[src/rtl/program_sequencer.sv]
// Program counter, branch flush and circular return stack for a two-stage fetch/execute core.
// Optional STACK_OVF_FLAG_EN adds a sticky stack_err output for push-when-full / pop-when-empty.
module program_sequencer #(
    parameter int ADDR_W      = 12,
    parameter int STACK_DEPTH = 8,
    localparam int SP_W       = $clog2(STACK_DEPTH)
) (
    input  logic              clk,
    input  logic              reset,
    input  logic              advance,
    input  logic [2:0]        op,
    input  logic [ADDR_W-1:0] target,
    output logic [ADDR_W-1:0] pc,
    output logic              flush,
    output logic [SP_W:0]     stack_depth
`ifdef STACK_OVF_FLAG_EN
    ,
    output logic              stack_err
`endif
);

    localparam logic [2:0] OP_NEXT = 3'd0;
    localparam logic [2:0] OP_GOTO = 3'd1;
    localparam logic [2:0] OP_CALL = 3'd2;
    localparam logic [2:0] OP_RET  = 3'd3;
    localparam logic [2:0] OP_SKIP = 3'd4;

    localparam logic [SP_W:0] DEPTH_MAX = STACK_DEPTH[SP_W:0];

    logic [ADDR_W-1:0] pc_q, pc_d;
    logic              flush_q, flush_d;
    logic [SP_W-1:0]   sp_q, sp_d;
    logic [SP_W:0]     depth_q, depth_d;
    logic              push;

    // Return stack is deliberately not reset; entries are only read after being written.
    logic [ADDR_W-1:0] stack_q [STACK_DEPTH];

    logic [ADDR_W-1:0] pc_inc;
    logic [SP_W-1:0]   sp_dec;

    assign pc_inc = pc_q + ADDR_W'(1);
    assign sp_dec = sp_q - SP_W'(1);

    always_comb begin
        pc_d    = pc_q;
        flush_d = flush_q;
        sp_d    = sp_q;
        depth_d = depth_q;
        push    = 1'b0;
        if (advance) begin
            // A flushed slot squashes whatever op decode presents.
            if (flush_q) begin
                pc_d    = pc_inc;
                flush_d = 1'b0;
            end else begin
                case (op)
                    OP_GOTO: begin
                        pc_d    = target;
                        flush_d = 1'b1;
                    end
                    OP_CALL: begin
                        push    = 1'b1;
                        sp_d    = sp_q + SP_W'(1);
                        if (depth_q != DEPTH_MAX) depth_d = depth_q + 1'b1;
                        pc_d    = target;
                        flush_d = 1'b1;
                    end
                    OP_RET: begin
                        pc_d    = stack_q[sp_dec];
                        sp_d    = sp_dec;
                        if (depth_q != '0) depth_d = depth_q - 1'b1;
                        flush_d = 1'b1;
                    end
                    OP_SKIP: begin
                        pc_d    = pc_inc;
                        flush_d = 1'b1;
                    end
                    default: begin
                        pc_d    = pc_inc;
                        flush_d = 1'b0;
                    end
                endcase
            end
        end
    end

    always_ff @(posedge clk) begin
        if (reset) begin
            pc_q    <= '0;
            flush_q <= 1'b0;
            sp_q    <= '0;
            depth_q <= '0;
        end else begin
            pc_q    <= pc_d;
            flush_q <= flush_d;
            sp_q    <= sp_d;
            depth_q <= depth_d;
        end
    end

    always_ff @(posedge clk) begin
        if (!reset && push) stack_q[sp_q] <= pc_q;
    end

`ifdef STACK_OVF_FLAG_EN
    logic err_q;
    logic err_set;

    assign err_set = advance && !flush_q &&
                     ((op == OP_CALL && depth_q == DEPTH_MAX) ||
                      (op == OP_RET  && depth_q == '0));

    always_ff @(posedge clk) begin
        if (reset)        err_q <= 1'b0;
        else if (err_set) err_q <= 1'b1;
    end

    assign stack_err = err_q;
`endif

    assign pc          = pc_q;
    assign flush       = flush_q;
    assign stack_depth = depth_q;

endmodule

[config.mk]
export PLATFORM = ihp-sg13g2
export DESIGN_NAME = program_sequencer
export DESIGN_NICKNAME = d
export VERILOG_FILES = /design/src/rtl/program_sequencer.sv
export SDC_FILE = /design/constraint.sdc
export NUM_CORES = 1
export LEC_CHECK = 0
export BUFFER_PORTS_ARGS = -buffer_cell sg13g2_buf_1
export CAP_MARGIN = 40
export CORE_ASPECT_RATIO = 1.75
export CORE_MARGIN = 35
export CORE_UTILIZATION = 65
export CTS_CLUSTER_SIZE = 6
export DETAILED_ROUTE_END_ITERATION = 12
export PLACE_DENSITY = 0.93
export SLEW_MARGIN = 20
export SYNTH_ARGS = -nofsm -noshare
export SYNTH_HDL_FRONTEND = slang
export SYNTH_SLANG_ARGS = --single-unit
export TNS_END_PERCENT = 1
[constraint.sdc]
create_clock -name clk -period 3.43 [get_ports clk]
set_input_delay 0.343 -clock clk [delete_from_list [all_inputs] [get_ports clk]]
set_output_delay 0.343 -clock clk [all_outputs]
set_load 0.05 [all_outputs]
Word level (Yosys, flattened, before mapping)
Memories as Yosys holds them, arrays and structs flattened.
Index checks and enable logic that the tools add are counted.
{ "totals": {"memories": 1, "ram_bits": 96, "input_bits": 18, "elab_cells": 39, "reg_bits": 20, "output_inout_bits": 17} }
{ "mem_list": {"columns": ["name", "words", "word_bits", "read_ports", "rd_ports_with_merged_regs", "wr", "line_no", "text"], "rows": [
  ["stack_q", 8, 12, 1, 0, 1, "37", "logic [ADDR_W-1:0] stack_q [STACK_DEPTH];"]
]} }
{ "classes": {"n_mux": 13, "n_eq_ne": 7, "bitwise_logic": 1, "reduce_logical": 8, "addsub": 5} }
{ "ops": {"columns": ["operator", "count"], "rows": [
  ["case mux 12 bit (2 select lines)", 1],
  ["adder 12 x 1 -> 12 bit (second input constant)", 1],
  ["two-way mux 12 bit", 1],
  ["two-way mux 4 bit", 2],
  ["case mux 4 bit (2 select lines)", 1],
  ["two-way mux 1 bit", 7],
  ["== test 3 x 2 -> 1 bit (second input constant)", 2],
  ["case mux 3 bit (2 select lines)", 1],
  ["AND reduction 5 bit", 1],
  ["adder 4 x 1 -> 4 bit (second input constant)", 1],
  ["!= test 2 bit (second input constant)", 2],
  ["!= test 4 bit (second input constant)", 1],
  ["nonzero test 4 bit", 1],
  ["OR reduction 4 bit", 1],
  ["subtractor 4 x 1 -> 4 bit (second input constant)", 1],
  ["adder 3 x 1 -> 3 bit (second input constant)", 1],
  ["== test 3 x 1 -> 1 bit (second input constant)", 1],
  ["== test 3 bit (second input constant)", 1],
  ["AND reduction 3 bit", 1],
  ["subtractor 3 x 1 -> 3 bit (second input constant)", 1],
  ["nonzero test 2 bit", 1],
  ["OR reduction 2 bit", 1],
  ["logical AND 1 bit", 1],
  ["logical NOT 1 bit", 1],
  ["NOT 1 bit", 1]
]} }

Depth between registers and ports, before layout
Gate-level depths: netlist of run 1.
{ "logic_depth": {"depth_word": 7, "mapped_depth": 9, "depth_no_buf": 5} }

Worst setup path before layout of run 1
No wires, ideal clock.
{ "synth_timing": {"kind": "flip-flop to flip-flop", "start": "register flush_q (netlist: flush)", "end": "memory stack_q[6][2]", "t_arrival_ns": 1.333, "stages_incl_launch_ff": 10, "slack_ns": 1.974, "n_path_buf": 4, "cell_sequence": "dfrbpq_1 buf_8 nor2b_2 nand2_1 buf_4 or4_1 buf_2 nor2_1 buf_4 mux2_1"} }
{ "synth_via": {"elab_chain_cells": 5} }
{ "synth_rtl": {"columns": ["element", "line_no", "text"], "rows": [
  ["start, declared", "31", "logic flush_q, flush_d;"],
  ["start signal, assigned", "96", "flush_q <= flush_d;"],
  ["two-way mux 1 bit", "53", "if (flush_q) begin"],
  ["two-way mux 1 bit", "51", "if (advance) begin"],
  ["logical AND 1 bit", "103", "if (!reset && push) stack_q[sp_q] <= pc_q;"],
  ["two-way mux 1 bit", "103", null],
  ["two-way mux 1 bit (not written as such)", "103", null],
  ["end, declared", "37", null]
]} }
Every way passes these cells.

Worst setup path in the final report of run 1
{ "layout_timing": {"start": "register sp_q[1]", "end": "register pc_q[7] (netlist: pc[7])"} }
{ "layout_via": {"elab_chain_cells": 4} }
{ "layout_rtl": {"columns": ["element", "line_no", "text"], "rows": [
  ["start, declared", "32", "logic [SP_W-1:0] sp_q, sp_d;"],
  ["start signal, assigned", "97", "sp_q <= sp_d;"],
  ["subtractor 3 x 1 -> 3 bit", "43", "assign sp_dec = sp_q - SP_W'(1);"],
  ["memory read (8 x 12 bit)", null, null],
  ["case mux 12 bit (2 select lines)", "57", "case (op)"],
  ["two-way mux 12 bit", "53", null],
  ["end signal, assigned", "95", "pc_q <= pc_d;"],
  ["end, declared", "30", "logic [ADDR_W-1:0] pc_q, pc_d;"]
]} }
Every way passes these cells.
A chain may end at the register's enable or synchronous reset.

==> summary.txt, run 1 <==
Setup path
  • Most used cell, CP: a21oi_1
  • Slowest CP cell: nand4_1
  • Buffers and inverters on the worst path: 1
  • CP Launch Type: register
  • CP arrival: 2.09 ns
  • WP data required: 3.67 ns
  • Crit path capture type: register
  • Slowest stage delay, CP: 0.50 ns
  • Reg2reg setup slack: 1.58 ns
  • Critical path type: reg -> reg
  • Crit-path cells: buf_1, o21ai_1, nand4_1, a21oi_1, a221oi_1, a21oi_1
  • Crit Path Max Fanout: 8
  • Delay-heaviest family, CP: compound AO/OA/AOI/OAI gates

Place
  • Port Buffers: 34
  • Post-DP HPWL: 17,000 um
  • DP Cell Count: 670
  • Post-DP Area: 11,800 sq um
  • GP Congestion: 0.506
  • Pre-CTS setup slack: 1.42 ns

Route
  • Routed Antenna Nets: 0
  • Wire per inst: 34.4 um
  • Max layer used: Metal5
  • Routed length on Metal2: 12,900 um
  • DR vias: 5,112
  • Final WL: 25,100 um
  • Metal3 WL: 9810 um
  • Drt drc: 0
  • Routed vias/inst: 6.99
  • DRT Pass-1 Iters: 5
  • DR iter-0 viols: 425
  • DR WL Metal4: 2390 um

STA
  • Final Critical Period: 1.85 ns
  • Final Setup Violations: 0
  • Max-fanout violation count: 1
  • Final slew viol count: 0
  • Worst-Margin Slew: 0.506 ns
  • RSZ-0062 raised after global routing: no
  • Setup TNS: 0 ns
  • Setup ws final: 1.58 ns
  • Max-slew headroom: 79.8%
  • Final period utilization: 53.9%
  • Clock skew: 0.00713 ns
  • Final Hold Vio Count: 0
  • Peak Freq: 541 MHz

Die
  • Die area: 40,400 sq um
  • Core area: 16,200 sq um
  • Total I/O pin count: 35
  • Initial Utilization: 66.9%
  • Die Y-Extent: 241 um
  • Die Wd: 168 um
  • Tap Count: 0
  • FP Rows: 44

Global route
  • GRT Resource Usage Total: 8.47%
  • Vias in the first global route: 4,961
  • Initial antenna violation count: 0
  • Grt total ovfl: 0
  • Largest net degree at the start of global routing: 17
  • First-pass GRT wire length: 38,200 um

Clocking
  • CTS resizes: 0
  • H-tree Lvls: 5
  • Total CTS buffers: 49
  • Root buffer cell: buf_8
  • Clock slew at reported path FFs: 0.03 ns
  • CTS Sinks: 116
  • Setup Fix Bufs, Post-CTS: 0
  • CTS tree: built
  • Post-CTS Hold Fix Bufs: 0
  • Worst-Skew Late Latency: 0.37 ns
  • Clk buf depth: 3

Logic synthesis
  • Post-synthesis cell count: 529
  • Avg Cell Area, Syn: 20.5 sq um
  • Syn. warnings: 1
  • Synth area leader: dfrbpq_1
  • Synthesized cell area: 10,800 sq um
  • Synth Register Bits: 116
  • Main synth FF type: dfrbpq_1
  • Area contributors post-synth: dfrbpq_1 52%, mux2_1 20%, a221oi_1 2.4%
  • Yosys cell types: 33
  • Yosys top cell area share: 52.4%
  • Sequential area share after synthesis: 52.4%

Cells and area
  • Final std cells w/o fill: 731
  • Fill count: 498
  • Multi-input logic area: 4620 sq um
  • Register Area: 5680 sq um
  • Fin nets: 739
  • Proportion of layout cells with a drive suffix above 1: 7.25%
  • Commonest non-fill, non-tap cell in the layout: mux2_1
  • Final Cell Area: 13,400 sq um
  • Layout area overhead: 23.2%
  • Diode count: 0
  • Commonest cells after routing, fill and taps aside: 117 x mux2_1, 116 x dfrbpq_1, 116 x tiehi

Power and ir drop
  • Cell Pwr Density: 300 nW/um^2
  • VDD IR max: 4.06 mV
  • Leakage: 292 nW

Flow run
  • Maxcap violations: 0

Status
  • Failing checks: max-fanout violations
  • Outcome: finished with violations

Hold path
  • Hold Crit Class: in -> reg
==> flip-flops by register name (all words and copies together), names as in the netlist <==
| signal | count |
|---|---|
| stack_q | 96 |
| pc | 12 |
| stack_depth | 4 |
| sp_q | 3 |
| flush | 1 |
==> power breakdown <==
group          internal, mW  total [mW]  switching (mW)
combinational        0.0545       0.168           0.114
sequential             1.87        1.89          0.0190
clock                  1.39        1.94           0.554
total                  3.32        4.00           0.686
==> synth_stat cells, types with 2 or more instances <==
library cell,n
nand3b_1,3
xor2_1,3
or3_1,4
or2_1,2
a22oi_1,14
a21oi_1,20
nand4_1,4
mux2_1,117
a221oi_1,18
nand3_1,7
buf_4,6
buf_2,12
nor2_1,30
and3_1,2
nor3_1,14
xnor2_1,8
nand2_1,18
or4_1,3
and4_1,5
nor2b_1,17
dfrbpq_1,116
and2_1,10
nor2b_2,3
buf_1,34
mux4_1,6
nand2b_1,11
inv_1,12
o21ai_1,16
nor4_1,3
a21o_1,8
==> tightest hold or removal path, stage by stage <==
cell      delay [ns]
buf_1           0.05
a221oi_1        0.07
a21oi_1         0.07
==> path summary, 6_finish.rpt <==
| kind | to | start | cells past startpoint |
|---|---|---|---|
| worst min register to register | stack_q[7][8]$_DFFE_PP_ | stack_q[7][8]$_DFFE_PP_ | 1 |
| worst max-delay path | pc[7]$_SDFFE_PP0P_ | sp_q[1]$_SDFFE_PP0P_ | 6 |
| worst min-delay path | pc[2]$_SDFFE_PP0P_ | target[2] | 3 |
| worst max register to register | pc[7]$_SDFFE_PP0P_ | sp_q[1]$_SDFFE_PP0P_ | 6 |
==> kinds of logic after synthesis <==
kind of cell    Yosys count  share of synthesized area [%]
buf+inv                  65                           4.90
mux                     123                           21.7
simple gates            137                           11.7
flops                   116                           52.4
xor+xnor                 11                           1.47
other cells               1                         0.0669
compound gates           76                           7.76
==> layout make-up <==
type	count	share of cell area, %
Clock inverter	12	0.489
Sequential cell	116	42.6
Tie cell	116	6.30
Clock buffer	49	11.3
Inverter	12	0.489
Multi-Input combinational cell	347	34.6
Timing Repair Buffer	79	4.29
==> stage by stage <==
step / hold WS, ns / util (%) / power (mW)
global route: 0.219 / 82.4 / 4.08
detailed placement: 0.309 / 72.7 / 2.06
finish: 0.237 / 82.4 / 4.00
global placement: 0.306 / 72.7 / 2.05
CTS: 0.227 / 82.4 / 3.99
floorplan: 0.297 / - / 2.01
==> layer usage <==
layer	GRT usage, %	vias up
Metal5	0	-
Metal4	0.586	10
Metal3	11.6	411
Metal2	23.0	2423
Metal1	-	2268
No activity file was read; power rests on OpenSTA's default activity.
==> run 2: changes to the inputs <==
Settings changed: CORE_UTILIZATION 65 to 55, PLACE_DENSITY 0.93 to 0.85.
Clock period 3.43 ns to 1.7 ns, I/O delays scaled along.
==> run 2 against run 1 <==
The flow still finishes with violations (max-fanout violations). Register-to-register slack worse by 1.4 ns. Critical path depth rose by 1. Clock skew shrank 0.0021 ns. Die area increased by 12%. Combinational power up 95%. Clock-buffer cell count did not move. Sequential power up 100%. Via count down 4.0%. Non-clock buffer count up 24. Flip-flop and latch count did not move. First-iteration DRC count decreased by 2.4%. Clock power is 100% higher. Critical endpoint unchanged.
==> summary.txt, run 2 (synthesis results as in run 1) <==
STA
  • Max-slew headroom: 84.6%
  • Clock skew: 0.00502 ns
  • Final Hold Vio Count: 0
  • Setup ws final: 0.206 ns
  • Worst-Margin Slew: 0.385 ns
  • Final period utilization: 87.9%
  • Final slew viol count: 0
  • Final Critical Period: 1.49 ns
  • RSZ-0062 raised after global routing: no
  • Max-fanout violation count: 1
  • Peak Freq: 669 MHz
  • Setup TNS: 0 ns
  • Final Setup Violations: 0

Cells and area
  • Proportion of layout cells with a drive suffix above 1: 7.81%
  • Register Area: 5680 sq um
  • Final Cell Area: 13,600 sq um
  • Fill count: 785
  • Biggest register: stack_q
  • Commonest cells after routing, fill and taps aside: 117 x mux2_1, 116 x dfrbpq_1, 116 x tiehi
  • Multi-input logic area: 4620 sq um
  • Commonest non-fill, non-tap cell in the layout: mux2_1
  • Final std cells w/o fill: 755
  • Diode count: 0
  • Fin nets: 763
  • Layout area overhead: 25.1%
  • Max reg flops: 96

Route
  • DR vias: 4,908
  • DR iter-0 viols: 415
  • DR WL Metal4: 2210 um
  • Routed length on Metal2: 12,300 um
  • Routed Antenna Nets: 0
  • Wire per inst: 31.3 um
  • Drt drc: 0
  • Final WL: 23,600 um
  • Metal3 WL: 9090 um
  • Routed vias/inst: 6.50
  • DRT Pass-1 Iters: 5

Global route
  • Largest net degree at the start of global routing: 17
  • Vias in the first global route: 4,788
  • GRT Resource Usage Total: 7.18%
  • First-pass GRT wire length: 36,000 um
  • Grt total ovfl: 0
  • Initial antenna violation count: 0

Clocking
  • Setup Fix Bufs, Post-CTS: 0
  • Clk buf depth: 3
  • Root buffer cell: buf_8
  • CTS Sinks: 116
  • Worst-Skew Late Latency: 0.37 ns
  • CTS resizes: 0
  • Total CTS buffers: 49
  • CTS tree: built
  • Clock slew at reported path FFs: 0.02 ns
  • H-tree Lvls: 5
  • Post-CTS Hold Fix Bufs: 1

Setup path
  • Crit Path Max Fanout: 8
  • CP arrival: 1.73 ns
  • Slowest CP cell: dfrbpq_1
  • Slowest stage delay, CP: 0.28 ns
  • Critical path type: reg -> reg
  • Crit path capture type: register
  • WP data required: 1.94 ns
  • Crit-path cells: buf_2, nor2b_1, buf_1, a221oi_1, nand2b_1, a21o_1, a21oi_1
  • CP Launch Type: register

Die
  • Tap Count: 0
  • Die area: 45,000 sq um
  • Die Wd: 176 um
  • Core area: 19,200 sq um
  • Total I/O pin count: 35
  • Die Y-Extent: 256 um
  • FP Rows: 48
  • Initial Utilization: 56.3%

Power and ir drop
  • Cell Pwr Density: 593 nW/um^2
  • VDD IR max: 7.58 mV
  • Leakage: 461 nW

Status
  • Outcome: finished with violations
  • Failing checks: max-fanout violations

Place
  • Pre-CTS setup slack: 0.183 ns
  • GP Congestion: 0.484
  • Post-DP Area: 12,000 sq um
  • Post-DP HPWL: 16,900 um
  • DP Cell Count: 693
  • Port Buffers: 34

Flow run
  • Maxcap violations: 0

Hold path
  • Hold Crit Class: in -> reg
-- run 2: cell types whose count changed in the layout (fill, tap and decap cells not counted) --
cell / previous run / this run
buf_4: 0 / 1
buf_8: 33 / 34
buf_1: 79 / 96
dlygate4sd3_1: 0 / 1
buf_2: 0 / 4
-- run 2: through the flow --
step                hold WS (ns)  utilization (%)  power, mW
floorplan                  0.297                -       4.06
global placement           0.306             62.3       4.14
detailed placement         0.309             62.3       4.15
CTS                       0.0863             70.5       8.04
global route              0.0870             70.5       8.25
finish                    0.0974             70.5       8.04
-- run 2: final timing paths --
path | start | to | slack (ns) | cells after the start
max | sp_q[1]$_SDFFE_PP0P_ | pc[7]$_SDFFE_PP0P_ | 0.21 | 7
max reg2reg | sp_q[1]$_SDFFE_PP0P_ | pc[7]$_SDFFE_PP0P_ | 0.21 | 7
min | target[8] | pc[8]$_SDFFE_PP0P_ | 0.1 | 4
min reg2reg | stack_q[3][4]$_DFFE_PP_ | stack_q[3][4]$_DFFE_PP_ | 0.31 | 1
-- run 2: area by class of cell --
class,instances,area share (%)
clock buffer,49,11.1
inverter,12,0.481
timing repair buffer,103,5.80
multi-input combinational,347,34.1
tie,116,6.20
sequential,116,41.9
clock inverter,12,0.481
-- run 2: power breakdown --
| group | internal, mW | switching (mW) | total, mW |
|---|---|---|---|
| Sequential | 3.78 | 0.0359 | 3.81 |
| Combinational | 0.114 | 0.214 | 0.328 |
| Clock | 2.80 | 1.10 | 3.90 |
-- run 2: metal layers --
layer   GRT usage, %  vias up  part of all wire, %
Metal2          19.6     2280                   52
Metal1             -     2319                    -
Metal5             0        -                 0.17
Metal3          9.60      304                   38
Metal4         0.672        5                  9.3
-- run 2: critical path, delay by kind of cell (launching register included) --
family | cells | cell delay (ns)
compound gates | 3 | 0.41
buf+inv | 2 | 0.42
flops | 1 | 0.28
simple gates | 2 | 0.26
==> run 3: changes to the inputs <==
Settings changed: ABC_AREA set to 1, CORE_UTILIZATION 55 to 54, PLACE_DENSITY 0.85 to 0.84.
==> run 3 against run 2 <==
The run still ends with max-fanout violations unresolved. Fmax fell by 5.2%. Utilization fell by 0.99 points. Sequential power rose by 1%. Worst setup slack got worse by 0.082 ns. Flip-flop and latch count did not move. Cell count rose by 19%. Total power rose by 1.3%. Worst hold slack got worse by 0.022 ns. First-iteration DRC count rose by 22%. Area after synthesis fell by 3.1%. Largest cell class unchanged.
==> summary.txt, run 3 <==
Status
  • Outcome: finished with violations
  • Failing checks: max-fanout violations

Power and ir drop
  • Flop pwr share: 47.4%
  • Total power: 8.15 mW
  • P_int: 6.72 mW
  • Cell Pwr Density: 615 nW/um^2
  • Leakage: 463 nW
  • Net load switching power: 1.43 mW
  • Clk pwr share: 47.8%
  • Sw frac: 17.6%
  • Comb power frac: 4.8%
  • VDD IR max: 12.3 mV

Cells and area
  • Fin nets: 907
  • Utilization after layout: 69.5%
  • Max reg flops: 96
  • Commonest non-fill, non-tap cell in the layout: nand2_1
  • Diode count: 0
  • Final Cell Area: 13,300 sq um
  • Fill count: 825
  • Biggest register: stack_q
  • Proportion of layout cells with a drive suffix above 1: 9.34%
  • Commonest cells after routing, fill and taps aside: 143 x nand2_1, 136 x o21ai_1, 116 x dfrbpq_1, 116 x tiehi, 97 x buf_1
  • Layout area overhead: 26.2%

STA
  • Final Setup Violations: 0
  • Max-fanout violation count: 1
  • Clock skew: 0.00324 ns
  • Final slew viol count: 0
  • Worst-Margin Slew: 0.372 ns
  • RSZ-0062 raised after global routing: no
  • Final period utilization: 92.7%
  • Setup TNS: 0 ns
  • Final Critical Period: 1.58 ns
  • Final Hold Vio Count: 0
  • Peak Freq: 635 MHz
  • Max-slew headroom: 85.1%
  • Hold slack final: 0.0756 ns

Setup path
  • WP data required: 1.93 ns
  • Crit path capture type: register
  • Crit Path Max Fanout: 8
  • Slowest CP cell: dfrbpq_1
  • CP Launch Type: register
  • Crit-path cells: buf_2, nand2_2, inv_2, buf_2, a22oi_1, nand3_1, nand3_1, a21o_1, a21oi_1
  • Reg2reg setup slack: 0.12 ns
  • Critical path type: reg -> reg
  • Delay-heaviest family, CP: buffers and inverters
  • Slowest stage delay, CP: 0.27 ns
  • Buffers and inverters on the worst path: 3
  • Worst R2R End: pc[2]$_SDFFE_PP0P_
  • Worst r2r src: sp_q[1]$_SDFFE_PP0P_
  • R2R cell count: 9
  • CP arrival: 1.81 ns

Logic synthesis
  • Top-count cell post-synth: nand2_1
  • Synth Register Bits: 116
  • Syn. warnings: 1
  • Area contributors post-synth: dfrbpq_1 54%, o21ai_1 12%, nand2_1 9.9%
  • Sequential area share after synthesis: 54.1%
  • Synthesized cell area: 10,500 sq um
  • Post-synthesis cell count: 661
  • Most frequent cells after synthesis: 144 x nand2_1, 136 x o21ai_1, 116 x dfrbpq_1
  • Avg Cell Area, Syn: 15.9 sq um
  • Yosys top cell area share: 54.1%
  • Synth area leader: dfrbpq_1
  • Main synth FF type: dfrbpq_1
  • Yosys cell types: 30

Clocking
  • CTS tree: built
  • Root buffer cell: buf_8
  • H-tree Lvls: 5
  • Setup Fix Bufs, Post-CTS: 0
  • Worst-Skew Late Latency: 0.36 ns
  • Total CTS buffers: 49
  • Clock slew at reported path FFs: 0.02 ns
  • Post-CTS Hold Fix Bufs: 0
  • CTS Sinks: 116
  • Clk buf depth: 3

Route
  • DRT Pass-1 Iters: 4
  • DR iter-0 viols: 506
  • Routed vias/inst: 6.51
  • DR WL Metal4: 3220 um
  • Metal3 WL: 8970 um
  • Final WL: 25,300 um
  • Wire per inst: 28.1 um
  • Routed Antenna Nets: 0
  • Routed length on Metal2: 13,100 um
  • Drt drc: 0
  • DR vias: 5,853

Global route
  • Grt total ovfl: 0
  • Vias in the first global route: 5,561
  • Largest net degree at the start of global routing: 17
  • GRT Resource Usage Total: 7.55%
  • Initial antenna violation count: 0
  • First-pass GRT wire length: 38,600 um

Die
  • Initial Utilization: 55.1%
  • FP Rows: 48
  • Die Wd: 175 um
  • Tap Count: 0
  • Die Y-Extent: 255 um
  • Core area: 19,100 sq um
  • Die area: 44,700 sq um
  • Total I/O pin count: 35

Place
  • Port Buffers: 34
  • Post-DP HPWL: 18,400 um
  • Post-DP Area: 11,700 sq um
  • GP Congestion: 0.499

Hold path
  • Worst Hold End: sp_q[2]$_SDFFE_PP0P_
  • Worst Hold Launch: reset
  • Hold Crit Class: in -> reg
  • Cell count of the worst hold path: 2

Flow run
  • Maxcap violations: 0
==> run 3: cell count changes in the layout (fill, tap and decap cells not counted), moves of 8 or more <==
cell	change
nand2_1	+125
o21ai_1	+120
mux2_1	-117
a21oi_1	+22
a22oi_1	+18
inv_1	+16
a221oi_1	-13
and2_1	-10
nor2_1	-10
nor3_1	-10
nand3_1	+8
==> run 3: routing by layer <==
layer   up-vias  GRT usage [%]  part of all wire, %
Metal1     2701              -                    -
Metal2     2746           20.9                   52
Metal3      404           9.19                   36
Metal4        2           1.49                   13
Metal5        -              0                    0
==> run 3: power groups by stage <==
stage | combinational (mW) | clock [mW] | sequential, mW
after detailed placement | 0.371 | 0 | 3.89
after global routing | 0.425 | 4.03 | 3.87
after CTS | 0.379 | 3.90 | 3.86
final | 0.391 | 3.90 | 3.86
after floorplan | 0.220 | 0 | 3.91
after global placement | 0.360 | 0 | 3.89
==> run 3: layout make-up <==
cell class | count | area, sq um | area share, %
flip-flops and latches | 116 | 5680 | 42.9
multi-input cells | 461 | 4110 | 31.0
clock buffers | 49 | 1500 | 11.3
inverters | 37 | 225 | 1.70
clock inverters | 12 | 65.3 | 0.493
tie cells | 116 | 842 | 6.35
repair buffers | 108 | 829 | 6.26
==> run 3: worst max path at each step <==
| stage | start | to | slack (ns) | cells past startpoint |
|---|---|---|---|---|
| detailed placement | sp_q[1]$_SDFFE_PP0P_ | pc[10]$_SDFFE_PP0P_ | -0.02 | 10 |
| floorplan | pc[2]$_SDFFE_PP0P_ | pc[11]$_SDFFE_PP0P_ | 0.35 | 9 |
| global route | sp_q[1]$_SDFFE_PP0P_ | pc[10]$_SDFFE_PP0P_ | 0.04 | 10 |
| CTS | sp_q[1]$_SDFFE_PP0P_ | pc[10]$_SDFFE_PP0P_ | 0.04 | 10 |
| global placement | sp_q[1]$_SDFFE_PP0P_ | pc[10]$_SDFFE_PP0P_ | 0.04 | 10 |
| finish | sp_q[1]$_SDFFE_PP0P_ | pc[2]$_SDFFE_PP0P_ | 0.12 | 9 |
==> run 3: per-stage QoR <==
step	instances	worst slack, ns
after CTS	899	0.0439
after global routing	899	0.0370
final	899	0.124
after detailed placement	838	-0.0205
after global placement	838	0.0361
after floorplan	776	0.345
==> run 3: logic make-up after synthesis <==
group,share of synthesized area [%]
AO/OA/AOI/OAI,20.4
XOR/XNOR,0.691
AND/OR/NAND/NOR,18.0
other,0.0691
flip-flops,54.1
buffers and inverters,6.79
==> run 3: what timing repair did <==
item | in CTS | in global routing
hold endpoints to repair | 0 | 0
resized for setup | 1 | 2
endpoints found under the setup margin | 2 | 5
gates cloned | 0 | 0
pin swaps | 0 | 0
